$ cat src/rtl/seg7_pkg.sv
// Shared seven-segment definitions: active-low segment codes ({g,f,e,d,c,b,a})
// and the scan digit-index type.
package seg7_pkg;

  localparam logic [6:0] SEG_0     = 7'b1000000;
  localparam logic [6:0] SEG_1     = 7'b1111001;
  localparam logic [6:0] SEG_2     = 7'b0100100;
  localparam logic [6:0] SEG_3     = 7'b0110000;
  localparam logic [6:0] SEG_4     = 7'b0011001;
  localparam logic [6:0] SEG_5     = 7'b0010010;
  localparam logic [6:0] SEG_6     = 7'b0000010;
  localparam logic [6:0] SEG_7     = 7'b1111000;
  localparam logic [6:0] SEG_8     = 7'b0000000;
  localparam logic [6:0] SEG_9     = 7'b0010000;
  localparam logic [6:0] SEG_DASH  = 7'b0111111;
  localparam logic [6:0] SEG_BLANK = 7'h7F;

  typedef logic [1:0] digit_idx_t;

endpackage

$ cat src/rtl/seg7_decode.sv
// Combinational BCD to active-low seven-segment decoder; non-decimal codes
// show a dash.
module seg7_decode
  import seg7_pkg::*;
(
  input  logic [3:0] code,
  output logic [6:0] seg
);

  always_comb begin
    seg = SEG_DASH;
    case (code)
      4'd0: seg = SEG_0;
      4'd1: seg = SEG_1;
      4'd2: seg = SEG_2;
      4'd3: seg = SEG_3;
      4'd4: seg = SEG_4;
      4'd5: seg = SEG_5;
      4'd6: seg = SEG_6;
      4'd7: seg = SEG_7;
      4'd8: seg = SEG_8;
      4'd9: seg = SEG_9;
      default: seg = SEG_DASH;
    endcase
  end

endmodule

$ cat src/rtl/seg7_scan_driver.sv
// Four-digit multiplexed common-anode display driver with frame snapshot,
// leading-zero blanking, per-digit blink and decimal points.
module seg7_scan_driver
  import seg7_pkg::*;
#(
  parameter int unsigned SCAN_DIV  = 2700,
  parameter int unsigned BLINK_DIV = 9000000
) (
  input  logic        clk,
  input  logic        reset,
  input  logic [15:0] digits,
  input  logic [3:0]  dp,
  input  logic        blank_lz,
  input  logic [3:0]  blink_mask,
  output logic [3:0]  an,
  output logic [6:0]  seg,
  output logic        dp_n,
  output logic        frame
);

  localparam int unsigned SCAN_W  = $clog2(SCAN_DIV);
  localparam int unsigned BLINK_W = $clog2(2 * BLINK_DIV);
  localparam logic [SCAN_W-1:0]  SCAN_LAST  = SCAN_W'(SCAN_DIV - 1);
  localparam logic [BLINK_W-1:0] BLINK_LAST = BLINK_W'(2 * BLINK_DIV - 1);
  localparam logic [BLINK_W-1:0] BLINK_HALF = BLINK_W'(BLINK_DIV);

  logic [SCAN_W-1:0]  scan_cnt;
  logic [BLINK_W-1:0] blink_cnt;
  digit_idx_t         idx;
  logic [15:0]        sh_digits;
  logic [3:0]         sh_dp;

  logic        tick;
  logic        snap;
  digit_idx_t  idx_nxt;
  logic [15:0] dig_nxt;
  logic [3:0]  dp_nxt;
  logic [3:0]  code;
  logic [6:0]  seg_dec;
  logic        blank;
  logic        phase_on;
  logic [3:0]  an_nxt;
  logic [6:0]  seg_nxt;
  logic        dp_n_nxt;
  logic        z3, z2, z1;

  // Outputs are built from the post-tick index and shadow so a new snapshot
  // appears on the very edge that captures it.
  always_comb begin
    tick     = (scan_cnt == SCAN_LAST);
    snap     = (idx == 2'd3);
    idx_nxt  = idx + 2'd1;
    dig_nxt  = snap ? digits : sh_digits;
    dp_nxt   = snap ? dp : sh_dp;
    code     = dig_nxt[{idx_nxt, 2'b00} +: 4];
    z3       = (dig_nxt[15:12] == 4'd0);
    z2       = (dig_nxt[11:8] == 4'd0);
    z1       = (dig_nxt[7:4] == 4'd0);
    blank    = 1'b0;
    case (idx_nxt)
      2'd3:    blank = blank_lz & z3;
      2'd2:    blank = blank_lz & z3 & z2;
      2'd1:    blank = blank_lz & z3 & z2 & z1;
      default: blank = 1'b0;
    endcase
    phase_on = (blink_cnt < BLINK_HALF);
    an_nxt   = (blink_mask[idx_nxt] && !phase_on) ? 4'b1111 : ~(4'b0001 << idx_nxt);
    seg_nxt  = blank ? SEG_BLANK : seg_dec;
    dp_n_nxt = blank ? 1'b1 : ~dp_nxt[idx_nxt];
  end

  seg7_decode u_decode (
    .code (code),
    .seg  (seg_dec)
  );

  always_ff @(posedge clk or posedge reset) begin
    if (reset) begin
      scan_cnt  <= '0;
      blink_cnt <= '0;
      idx       <= 2'd3;
      sh_digits <= '0;
      sh_dp     <= '0;
      an        <= 4'b1111;
      seg       <= SEG_BLANK;
      dp_n      <= 1'b1;
      frame     <= 1'b0;
    end else begin
      scan_cnt  <= tick ? '0 : scan_cnt + 1'b1;
      blink_cnt <= (blink_cnt == BLINK_LAST) ? '0 : blink_cnt + 1'b1;
      frame     <= tick & snap;
      if (tick) begin
        idx  <= idx_nxt;
        an   <= an_nxt;
        seg  <= seg_nxt;
        dp_n <= dp_n_nxt;
        if (snap) begin
          sh_digits <= digits;
          sh_dp     <= dp;
        end
      end
    end
  end

endmodule

$ cat config.mk
export PLATFORM = ihp-sg13g2
export DESIGN_NAME = seg7_scan_driver
export DESIGN_NICKNAME = d
export VERILOG_FILES = /design/src/rtl/seg7_pkg.sv /design/src/rtl/seg7_decode.sv /design/src/rtl/seg7_scan_driver.sv
export SDC_FILE = /design/constraint.sdc
export NUM_CORES = 1
export LEC_CHECK = 0
export BUFFER_PORTS_ARGS = -buffer_cell sg13g2_buf_2
export CORE_MARGIN = 30
export CORE_UTILIZATION = 57
export CTS_CLUSTER_DIAMETER = 40
export DETAILED_ROUTE_END_ITERATION = 7
export PLACE_DENSITY = 0.81
export SYNTH_ARGS = -nofsm -noshare
export SYNTH_HDL_FRONTEND = slang
export SYNTH_SLANG_ARGS = --single-unit
$ cat constraint.sdc
create_clock -name clk -period 1.7 [get_ports clk]
set_clock_uncertainty 0.05 [all_clocks]
set_input_delay 0.17 -clock clk [delete_from_list [all_inputs] [get_ports clk]]
set_output_delay 0.17 -clock clk [all_outputs]
set_load 0.05 [all_outputs]
-- Yosys cells after proc, flatten, opt, wreduce, memory -nomap -nowiden
Memory sizes are Yosys's and may differ from the RTL's.
Index checks and enable logic that the tools add are counted.
- bits in registers: 72
- ROM bits: 112
- input bits: 27
- output and inout port bits: 13
- logic and storage cells: 46
- memories kept: 1
- add/subtract/negate cells: 3
- $lt $le $gt $ge: 2
- equality and inequality tests: 6
- shift operators: 2
- mux-type cells: 12
- bitwise gates (word level): 6
- reduce and logical (&&, ||, !) cells: 5
- memories (name ; words ; width ; read ports ; clocked after Yosys merged registers in ; write ports ; RTL line ; source):
    (name not given) ; 16 ; 7 ; 1 ; 0 ; 0 ; seg7_decode.sv:12 ; case (code)
- operators with widths (kind ; count):
    25-bit by 1-bit adder with 25-bit output, second input constant ; 1
    25-bit equality test, second input constant ; 1
    25-bit by 24-bit less-than comparator with 1-bit output, second input constant ; 1
    25-bit two-way mux ; 1
    16-bit two-way mux ; 1
    16-bit by 5-bit indexed part select with 4-bit output ; 1
    12-bit by 1-bit adder with 12-bit output, second input constant ; 1
    12-bit equality test, second input constant ; 1
    4-bit zero test ; 3
    12-bit two-way mux ; 1
    4-bit two-way mux ; 2
    7-bit two-way mux ; 1
    2-bit equality test, second input constant ; 3
    1-bit AND ; 4
    1-bit binary-select mux with 2-bit select ; 2
    4-bit inverter ; 1
    1-bit by 2-bit << shifter with 4-bit output, first input constant ; 1
    2-bit by 3-bit less-than comparator with 1-bit output, second input constant ; 1
    1-bit two-way mux ; 3
    1-bit one-hot mux with 3 select lines ; 1
    2-bit by 1-bit adder with 2-bit output, second input constant ; 1
    2-bit by 1-bit equality test with 1-bit output, second input constant ; 1
    1-bit logical AND ; 1
    1-bit zero test ; 1
    1-bit inverter ; 1

-- Longest topological paths before layout
Gate-level depths: netlist of run 1.
- word-level depth: 8
- depth in mapped cells: 7
- gate-level depth less buffers: 5

-- Modules after synthesis
Synthesis of run 1 repeated with hierarchy kept, for this count alone.
- cells, all modules: 310
- area, all modules: 6032.8 um^2
- by module, submodules not included (module ; instances ; cells an instance ; area each (um^2) ; sequential area each (um^2)):
    seg7_scan_driver ; 1 ; 288 ; 5816.9 ; 3282.2
    seg7_decode ; 1 ; 22 ; 215.9 ; 0.0

-- Worst setup path after synthesis of run 1
OpenSTA, ideal clock, no wires.
- kind: flip-flop to flip-flop
- start point: register scan_cnt[0]
- end point: register sh_digits[6]
- setup time: 0.122 ns
- arrival time: 1.147 ns
- required time: 1.528 ns
- path slack: 0.381 ns
- stages on the path, launching flop included: 7
- buffers on the path: 1
- clock period less this slack: 1.319 ns
- cells stage by stage: dfrbpq_1 > nand3_1 > nor4_2 > nand2_2 > nor2_2 > buf_8 > mux2_1
- cells in the longest elaborated chain, start to end: 1
- ends and longest elaborated chain (what ; RTL line ; source):
    start: declaration ; seg7_scan_driver.sv:27 ; logic [SCAN_W-1:0] scan_cnt;
    start signal: assignment ; seg7_scan_driver.sv:89 ; scan_cnt <= tick ? '0 : scan_cnt + 1'b1;
    12-bit equality test ; seg7_scan_driver.sv:50 ; tick = (scan_cnt == SCAN_LAST);
    end signal: assignment ; seg7_scan_driver.sv:98 ; sh_digits <= digits;
    end: declaration ; seg7_scan_driver.sv:30 ; logic [15:0] sh_digits;
Every way passes these cells.
A chain may end at the register's enable or synchronous reset.

-- Final worst setup path of run 1
- start point: register scan_cnt[0]
- end point: register sh_digits[11]
Same word-level chain as after synthesis.

==> impl_metrics.csv, run 1 <==
group,metric,value,unit
status,status,"finished with violations",
cells_and_area,insertedDiodeCount,0,
clocking,cts_inserted_buffers,17,
yosys,avgSynthCellArea,19.3,um^2
global_routing,grt_pass1_vias,2494,
global_routing,antenna_found_initial,0,
critical_path,crit_fanout,6,
timing,hold_violations,0,
routing,routedWlPerCell,25.9,um
critical_path,cp_cell_sequence,"nand3_1 > nor4_2 > nand2_2 > nor2_2 > buf_1 > mux2_2",
pwr,peakVddDrop,0.00336,V
timing,slew_headroom,86.2,%
placed_design,hpwlAfterDp,7870,um
pwr,pwr_density_cell,470,nW/um^2
clocking,path_clk_slew,0.03,ns
routing,drtPass1Iterations,4,
placed_design,placed_area,6420,um^2
placed_design,port_buffers,39,
routing,num_vias,2505,
placed_design,place_congestion,0.492,
global_routing,grt_first_pass_wirelength,16300,um
clocking,cts_max_path_buffers,2,
status,violations,"max-fanout violations",
critical_path,slowest_delay,0.24,ns
critical_path,cp_slowest_cell,"dfrbpq_1",
pwr,leakage,254,nW
floorplan,die-area,26500,um^2
timing,min_period_over_period,82.9,%
routing,finalWirelength,10500,um
yosys,ys_warn_count,1,
floorplan,core_region_area,10400,um^2
critical_path,cp.required,1.86,ns
floorplan,die_h,163,um
clocking,clock_latency,0.33,ns
timing,worstMarginPinSlew,0.346,ns
critical_path,critPathKind,"reg -> reg",
floorplan,start_util,57.7,%
routing,vias_per_cell,6.20,
routing,drtIter0Drc,116,
routing,drc_errors,0,
yosys,syn_nets,339,
worst_hold_path,hold_class,"in -> reg",
clocking,htreeDepth,4,
timing,rsz0062_at_grt,"false",
timing,setup_tns,0,ns
clocking,cts_tree,"done",
yosys,synth-seq-cells,67,
pwr,fin_total_pwr,3.35,mW
cells_and_area,syn_to_final_growth,18.4,%
global_routing,gr-total-overflow,0,
yosys,ys_types,33,
floorplan,die_w,163,um
yosys,synth_area,6020,um^2
clocking,ctsResizeCount,0,
critical_path,arrival,1.57,ns
yosys,postSynthCellCount,312,
cells_and_area,utilization,68.3,%
cells_and_area,nets,420,
floorplan,io_pins,40,
global_routing,grt_max_degree,17,
critical_path,crit_path_start_kind,"flip-flop",
timing,hold_ws,0.0799,ns
routing,ant_nets,0,
global_routing,grt_usage,5.52,%
critical_path,worstPathBufferInverterCount,1,
floorplan,tap_cells,0,
clocking,cts-root-buf,"buf_4",
timing,fanout_violations,1,
timing,setup_violations,0,
cells_and_area,fillers,469,
critical_path,cp_top_family,"simple AND/OR/NAND/NOR gates",
critical_path,endpoint_kind,"flip-flop",
cells_and_area,drive_above_1_share,18.1,%
cells_and_area,design_area,7130,um^2
timing,slew_viol_final,0,
timing,period_needed,1.41,ns
flow_run,cap_violations,0,
floorplan,rows,27,
yosys,ys_seq_area_share,54.5,%
yosys,synthFlopType,"dfrbpq_1",
timing,fmax,0.710,GHz
clocking,clock-sinks,67,
cell usage after synthesis, types with 2 or more instances:
master	instances	area share, %
mux2_1	10	3.0
mux4_1	5	3.2
nor3_1	2	0.30
mux2_2	7	2.3
or2_1	3	0.45
nand3_1	15	2.3
a21o_1	9	1.9
buf_1	6	0.72
a22oi_1	2	0.36
nand4_1	13	2.3
or4_1	2	0.48
nand2_1	21	2.5
o21ai_1	19	2.9
a21oi_1	6	0.90
nor2_1	16	1.9
xor2_1	8	1.9
nor4_1	7	1.3
nand2b_1	7	1.1
inv_1	23	2.1
nor2b_1	4	0.60
and3_1	6	1.3
dfrbpq_1	67	54
and4_1	5	1.2
nor4_2	2	0.72
buf_2	4	0.60
and2_1	12	1.8
xnor2_1	25	6.0
tightest hold or removal path, stage by stage:
cell and delay (ns):
buf_2 0.06, nand3b_1 0.06, a21o_1 0.11
flip-flops by register name, summed over array words and instances, names as in the netlist:
signal	count
seg	7
dp_n	1
sh_digits	12
frame	1
idx	2
scan_cnt	12
sh_dp	3
an	4
blink_cnt	25
repair_timing:
action	in CTS	in global routing
setup buffers	0	0
hold buffers	14	1
hold endpoints to repair	14	1
per-stage QoR:
stage               worst slack [ns]  std cells
finish                         0.291        404
global route                   0.201        404
CTS                            0.304        403
detailed placement             0.315        359
global placement               0.356        359
floorplan                      0.101        312
logic make-up (layout without fill, tap and decap cells):
group | count (synthesis) | in the layout | share of synthesized area, %
buffers and inverters | 34 | 126 | 3.80
flip-flops | 67 | 67 | 54.5
AND/OR/NAND/NOR | 119 | 119 | 19.0
multiplexers | 22 | 22 | 8.49
AO/OA/AOI/OAI | 37 | 37 | 6.26
XOR/XNOR | 33 | 33 | 7.95
worst paths after layout:
path | from | end | slack, ns | depth (start not counted)
max | scan_cnt[0] | sh_digits[11] | 0.29 | 6
min | blink_mask[0] | an[0] | 0.08 | 3
max reg2reg | scan_cnt[0] | sh_digits[11] | 0.29 | 6
min reg2reg | seg[2] | seg[2] | 0.23 | 2
max in group asynchronous | reset | seg[6] | 0.95 | 4
min in group asynchronous | reset | sh_digits[13] | 0.16 | 2
per-layer routing:
layer	wire length [um]	global-route usage, %	share of wire [%]
Metal5	0	0	0
Metal4	294	0.154	2.8
Metal3	4120	7.95	39
Metal2	6040	14.8	58
power by group:
part / total (mW) / switching (mW) / internal [mW]
Combinational: 0.0958 / 0.0450 / 0.0508
Sequential: 2.08 / 0 / 2.08
Clock: 1.18 / 0.447 / 0.730
layout by cell type (no fill, tap or decap), types with 8 or more instances in the layout:
cell type / synthesis / layout
a21o_1: 9 / 9
and2_1: 12 / 12
buf_1: 6 / 13
buf_2: 4 / 45
buf_8: 1 / 16
dfrbpq_1: 67 / 67
dlygate4sd3_1: 0 / 15
inv_1: 23 / 36
mux2_1: 10 / 10
nand2_1: 21 / 21
nand3_1: 15 / 15
nand4_1: 13 / 13
nor2_1: 16 / 16
o21ai_1: 19 / 19
xnor2_1: 25 / 25
xor2_1: 8 / 8
final cells by class:
cell class	count	area [um^2]	share of cell area (%)
multi-input combinational	211	2510	35.2
clock buffer	17	392	5.50
sequential	67	3280	46.0
timing repair buffer	73	748	10.5
inverter	23	125	1.76
clock inverter	13	70.8	0.992
No activity file was read; power rests on OpenSTA's default activity.
==> inputs of run 2 (changes only) <==
- ABC_AREA: unset -> 1
- CORE_UTILIZATION: 57 -> 58
- PLACE_DENSITY: 0.81 -> 0.82
- clock period: 1.7 -> 1.4 ns (I/O delays scaled with it)
==> run 2 against run 1 <==
Net effect: sequential share of layout area fell by 3.4 points; worst setup slack got worse by 0.46 ns; critical endpoint is now blink_cnt[24]; largest power group unchanged; highest routed layer unchanged; flip-flop and latch count did not move; combinational power rose by 9.6%; via count rose by 26%; clock power rose by 25%; first-iteration DRC count rose by 110%; the flow finishes with violations (max-fanout violations, negative setup slack); critical path type unchanged; fmax fell by 9.9%.
==> impl_metrics.csv, run 2 <==
group,metric,value,unit
critical_path,arrival,1.73,ns
placed_design,port_buffers,39,
cells_and_area,final_cell_count_no_fill,532,
pwr,pwr-share-seq,61.4,%
cells_and_area,regMostFlops,"blink_cnt",
clocking,cts_max_path_buffers,2,
routing,drtIter0Drc,248,
flow_run,cap_violations,0,
yosys,synth_area,6060,um^2
clocking,path_clk_slew,0.03,ns
worst_hold_path,hold_start,"digits[10]",
pwr,power_switching,0.621,mW
critical_path,endpoint_kind,"flip-flop",
pwr,pwr_density_cell,528,nW/um^2
global_routing,grt_pass1_vias,3009,
timing,fanout_violations,1,
pwr,clockPowerShare,36.0,%
clocking,cts_inserted_buffers,17,
global_routing,grt_usage,6.28,%
timing,final.setup.worst_slack,-0.165,ns
yosys,avgSynthCellArea,15.9,um^2
routing,finalWirelength,12800,um
status,status,"finished with violations",
routing,metal3WireLength,5130,um
cells_and_area,reg_top3,"blink_cnt: 25 flops, scan_cnt: 12 flops, sh_digits: 12 flops",
cells_and_area,design_area,7730,um^2
critical_path,cp.required,1.57,ns
timing,hold_violations,0,
critical_path,crit_fanout,3,
timing,min_period_over_period,112,%
routing,wirelength_metal2,6920,um
routing,routedWlPerCell,24.0,um
floorplan,rows,26,
critical_path,slowest_delay,0.21,ns
cells_and_area,insertedDiodeCount,0,
critical_path,critPathKind,"reg -> reg",
pwr,fin_total_pwr,4.08,mW
critical_path,cp_slowest_cell,"dfrbpq_2",
global_routing,antenna_found_initial,0,
cells_and_area,fillers,412,
timing,period_needed,1.56,ns
placed_design,hpwlAfterDp,8940,um
routing,num_vias,3153,
yosys,syn_nets,408,
clocking,cts-root-buf,"buf_4",
yosys,synth_top_area_share,54.2,%
routing,top_layer_used,"Metal4",
yosys,synth-seq-cells,67,
routing,drc_errors,0,
yosys,ys_warn_count,1,
placed_design,place_congestion,0.532,
timing,setup_violations,10,
floorplan,die_w,162,um
clocking,clock-sinks,67,
cells_and_area,drive_above_1_share,21.1,%
timing,rsz0062_at_grt,"true",
status,violations,"max-fanout violations, negative setup slack",
yosys,synth_top_area_cell,"dfrbpq_1",
global_routing,grt_first_pass_wirelength,18800,um
critical_path,cp_top_family,"simple AND/OR/NAND/NOR gates",
floorplan,core_region_area,10000,um^2
clocking,clock_latency,0.33,ns
clocking,htreeDepth,4,
cells_and_area,syn_to_final_growth,27.6,%
global_routing,grt_max_degree,17,
pwr,power_frac_comb,2.6,%
routing,drtPass1Iterations,4,
yosys,ys_types,23,
critical_path,crit_start,"blink_cnt[0]",
critical_path,crit_path_start_kind,"flip-flop",
cells_and_area,nets,546,
yosys,yosys-top-cells-area,"dfrbpq_1 (54%), nand2_1 (6.9%), inv_1 (6.0%)",
yosys,postSynthCellCount,381,
worst_hold_path,hold_class,"in -> reg",
pwr,peakVddDrop,0.00770,V
pwr,p_sw_share,15.2,%
timing,slew_viol_final,0,
yosys,ys_seq_area_share,54.2,%
timing,fmax,0.639,GHz
routing,vias_per_cell,5.93,
timing,worstMarginPinSlew,0.235,ns
global_routing,gr-total-overflow,0,
pwr,leakage,195,nW
floorplan,die-area,26300,um^2
floorplan,tap_cells,0,
yosys,synthFlopType,"dfrbpq_1",
placed_design,dp.cells,465,
critical_path,worstPathBufferInverterCount,2,
critical_path,r2r-start,"blink_cnt[0]",
cells_and_area,layout_commonest_cell,"inv_1",
floorplan,die_h,162,um
floorplan,start_util,60.6,%
clocking,cts_tree,"done",
critical_path,cp_cell_sequence,"nand3_1 > nor3_2 > nand4_1 > nor3_2 > buf_2 > nand3_1 > nor3_2 > nand3_1 > buf_1 > nor2_1 > nor2b_1",
routing,ant_nets,0,
timing,slew_headroom,90.6,%
cells_and_area,layout_common_cells,"inv_1 (76), buf_1 (68), dfrbpq_1 (59)",
floorplan,io_pins,40,
yosys,yosys-top-cells-count,"dfrbpq_1 (67), inv_1 (67), nand2_1 (58)",
cells_and_area,largest_register_ff_count,25,
pwr,internal_power,3.46,mW
routing,wl_metal4,733,um
placed_design,placed_area,6790,um^2
## run 2: cell types whose count changed in the layout (fill, tap and decap cells not counted), moves of 8 or more
cell,previous run,this run
dfrbpq_1,67,59
nor3_2,0,13
a21o_1,9,1
inv_1,36,76
nor2_2,1,12
nor3_1,2,13
buf_1,13,68
and2_1,12,0
xnor2_1,25,12
dfrbpq_2,0,8
nor2_1,16,30
nand2_1,21,52
## run 2: power groups by stage
stage	clock, mW	sequential [mW]	combinational [mW]
2_1_floorplan	0	2.53	0.0434
3_3_place_gp	0	2.53	0.0854
3_5_place_dp	0	2.53	0.0868
4_1_cts	1.49	2.50	0.103
5_1_grt	1.57	2.50	0.114
6_report	1.47	2.51	0.105
## run 2: final cells by class
type | instances | area (um^2) | area share [%]
flip-flops and latches | 67 | 3300 | 42.6
inverters | 67 | 372 | 4.81
multi-input cells | 243 | 2510 | 32.4
clock buffers | 19 | 406 | 5.26
clock inverters | 13 | 70.8 | 0.915
repair buffers | 123 | 1080 | 14.0
## run 2: cell families after synthesis
kind of cell    after synthesis  synth area share (%)
xor+xnor                     15                  3.59
mux                          16                  4.79
simple gates                173                  24.7
buf+inv                      71                  6.50
flops                        67                  54.2
compound gates               39                  6.22
## run 2: metrics by stage
stage                     utilization, %  hold slack [ns]  setup slack (ns)  setup TNS, ns
after CTS                           75.0           0.0316           -0.0747         -0.413
after global placement              67.9            0.217            0.0103              0
final                               77.3           0.0535            -0.165          -1.08
after floorplan                        -            0.201           -0.0858         -0.428
after global routing                77.3           0.0305            -0.243          -2.31
after detailed placement            67.9            0.224           -0.0753         -0.410
## run 2: final timing paths
path | slack, ns | cells past startpoint | endpoint
setup / recovery | -0.16 | 11 | blink_cnt[24]
hold / removal | 0.05 | 4 | sh_digits[10]
setup reg to reg | -0.16 | 11 | blink_cnt[24]
hold reg to reg | 0.23 | 1 | scan_cnt[1]
max in group asynchronous | 0.44 | 5 | seg[5]
min in group asynchronous | 0.39 | 3 | blink_cnt[13]
## run 2: timing repair
action	in CTS	in global routing
resized for setup	5	28
setup endpoints to repair	10	35
setup buffers	10	18
cloned	0	0
hold endpoints to repair	9	0
pin swaps	5	17
hold buffers	9	0
## run 2: worst min-delay path, stage by stage
cell      delay (ns)
buf_2           0.06
nand2b_1        0.08
o21ai_1         0.07
o21ai_1         0.06
## run 2: layer usage
layer | GRT usage [%] | up-vias
Metal5 | 0 | -
Metal4 | 0 | 0
Metal3 | 9.42 | 104
Metal2 | 16.5 | 1459
Metal1 | - | 1590
==> inputs of run 3 (changes only) <==
- CELL_PAD_IN_SITES_DETAIL_PLACEMENT: unset -> 0
- CELL_PAD_IN_SITES_GLOBAL_PLACEMENT: unset -> 1
- CORE_UTILIZATION: 58 -> 46
- GPL_TIMING_DRIVEN: unset -> 0
- PLACE_DENSITY: 0.82 -> unset
- PLACE_DENSITY_LB_ADDON: unset -> 0.1
==> run 3 against run 2 <==
Net effect: the flow still finishes with violations (max-fanout violations, negative setup slack); critical endpoint unchanged; clock power is essentially flat; worst hold slack gained 0.0051 ns; register-to-register slack is essentially flat; global-route usage shrank 0.65 points; first-iteration DRC count shrank 31%; flip-flop and latch count is the same; die area grew 16%; largest cell class unchanged; non-clock buffer count grew 12; total power shrank 0.18%; final cell count grew 1.9%; wire length shrank 0.40%; utilization shrank 16 points.
==> impl_metrics.csv, run 3 (synthesis gave the netlist of run 2 again) <==
group,metric,value,unit
critical_path,crit_path_start_kind,"flip-flop",
global_routing,grt_first_pass_wirelength,19500,um
worst_hold_path,hold_end,"sh_digits[14]",
floorplan,die_w,175,um
critical_path,reg2regPathDepth,11,
cells_and_area,largest_register_ff_count,25,
cells_and_area,nets,558,
routing,ant_nets,0,
floorplan,die_h,175,um
cells_and_area,final_cell_count_no_fill,542,
worst_hold_path,hold_start,"digits[14]",
critical_path,reg2reg_to,"blink_cnt[24]",
critical_path,ff2ff_setup_slack,-0.17,ns
global_routing,grt_usage,5.63,%
cells_and_area,regMostFlops,"blink_cnt",
placed_design,dpl_worst_slack,-0.378,ns
routing,finalWirelength,12700,um
critical_path,r2r-start,"blink_cnt[1]",
status,violations,"max-fanout violations, negative setup slack",
flow_run,cap_violations,0,
critical_path,crit_fanout,3,
floorplan,rows,30,
timing,final.setup.worst_slack,-0.172,ns
global_routing,grt_pass1_vias,3072,
routing,num_vias,3097,
pwr,pwr_density_cell,516,nW/um^2
pwr,peakVddDrop,0.00641,V
worst_hold_path,hold_path_depth,4,
clocking,cts_tree,"done",
timing,slew_headroom,90.2,%
timing,fanout_violations,1,
floorplan,die-area,30500,um^2
routing,drtIter0Drc,170,
cells_and_area,reg_top3,"blink_cnt: 25 flops, scan_cnt: 12 flops, sh_digits: 12 flops",
placed_design,port_buffers,39,
timing,min_period_over_period,112,%
critical_path,endpoint_kind,"flip-flop",
clocking,path_clk_slew,0.03,ns
global_routing,gr-total-overflow,0,
cells_and_area,drive_above_1_share,25.6,%
critical_path,cp.required,1.57,ns
global_routing,grt_max_degree,17,
routing,drtPass1Iterations,4,
clocking,cts-root-buf,"buf_4",
floorplan,tap_cells,0,
critical_path,critPathKind,"reg -> reg",
placed_design,dp.cells,435,
critical_path,arrival,1.74,ns
pwr,fin_total_pwr,4.07,mW
routing,routedWlPerCell,23.5,um
timing,period_needed,1.57,ns
floorplan,core_region_area,13000,um^2
timing,rsz0062_at_grt,"true",
clocking,cts_inserted_buffers,17,
status,status,"finished with violations",
floorplan,io_pins,40,
timing,hold_violations,0,
cells_and_area,syn_to_final_growth,30.3,%
pwr,leakage,357,nW
global_routing,antenna_found_initial,0,
placed_design,place_congestion,0.512,
placed_design,hpwlAfterDp,9010,um
timing,setup_violations,11,
floorplan,start_util,46.8,%
worst_hold_path,hold_class,"in -> reg",
clocking,htreeDepth,4,
routing,drc_errors,0,
timing,fmax,0.636,GHz
routing,vias_per_cell,5.71,
cells_and_area,design_area,7890,um^2
clocking,clock-sinks,67,
cells_and_area,insertedDiodeCount,0,
clocking,cts_max_path_buffers,2,
cells_and_area,utilization,60.9,%
timing,worstMarginPinSlew,0.245,ns
cells_and_area,layout_commonest_cell,"buf_1",
cells_and_area,layout_common_cells,"buf_1 (74), inv_1 (68), dfrbpq_1 (58)",
timing,slew_viol_final,0,
placed_design,placed_area,6550,um^2
clocking,clock_latency,0.33,ns
[run 3: critical path, stage by stage (launching register included)]
cell and delay, ns:
dfrbpq_2 0.19, nand3_1 0.14, nor3_2 0.11, nand4_1 0.17
nor3_2 0.13, buf_1 0.10, buf_2 0.08, nand3_1 0.10
nor3_2 0.09, nand3_1 0.10, a21oi_1 0.08, nor2b_1 0.10
[run 3: report_power, final]
part	total (mW)	switching [mW]	internal [mW]
clock network	1.46	0.568	0.888
registers	2.51	0	2.51
logic	0.112	0.0583	0.0536
[run 3: what timing repair did]
action / 4_1_cts / 5_1_grt
pin swaps: 23 / 44
cloned: 0 / 0
endpoints found under the setup margin: 32 / 40
hold buffers: 8 / 0
setup buffers: 39 / 39
gates resized for setup: 27 / 42
endpoints found under the hold margin: 8 / 0
[run 3: layout make-up]
class,count,area (um^2)
clock inverter,13,70.8
inverter,67,394
timing repair buffer,131,1160
buffer,4,32.7
clock buffer,17,392
multi-input combinational,243,2550
sequential,67,3300
fill,704,5060
[run 3: worst max path at each step]
stage	from	to	slack [ns]	cells past startpoint
6_report	blink_cnt[1]	blink_cnt[24]	-0.17	11
5_1_grt	blink_cnt[1]	blink_cnt[21]	-0.32	8
4_1_cts	blink_cnt[1]	blink_cnt[22]	-0.22	10
3_5_place_dp	blink_cnt[0]	blink_cnt[22]	-0.38	10
3_3_place_gp	blink_cnt[0]	blink_cnt[22]	-0.39	10
2_1_floorplan	blink_cnt[0]	blink_cnt[20]	-0.09	9
[run 3: layer usage]
metal,global-route usage (%),up-vias,wire [um]
Metal5,0,-,0
Metal1,-,1613,-
Metal4,0.347,0,579
Metal2,14.9,1384,7070
Metal3,8.11,100,5080
[run 3: stage by stage]
stage                     TNS (ns)  hold WS [ns]
after floorplan             -0.428         0.201
after global placement       -5.53         0.206
after detailed placement     -7.64         0.210
after CTS                    -2.18        0.0355
after global routing         -3.34        0.0395
final                        -1.34        0.0585
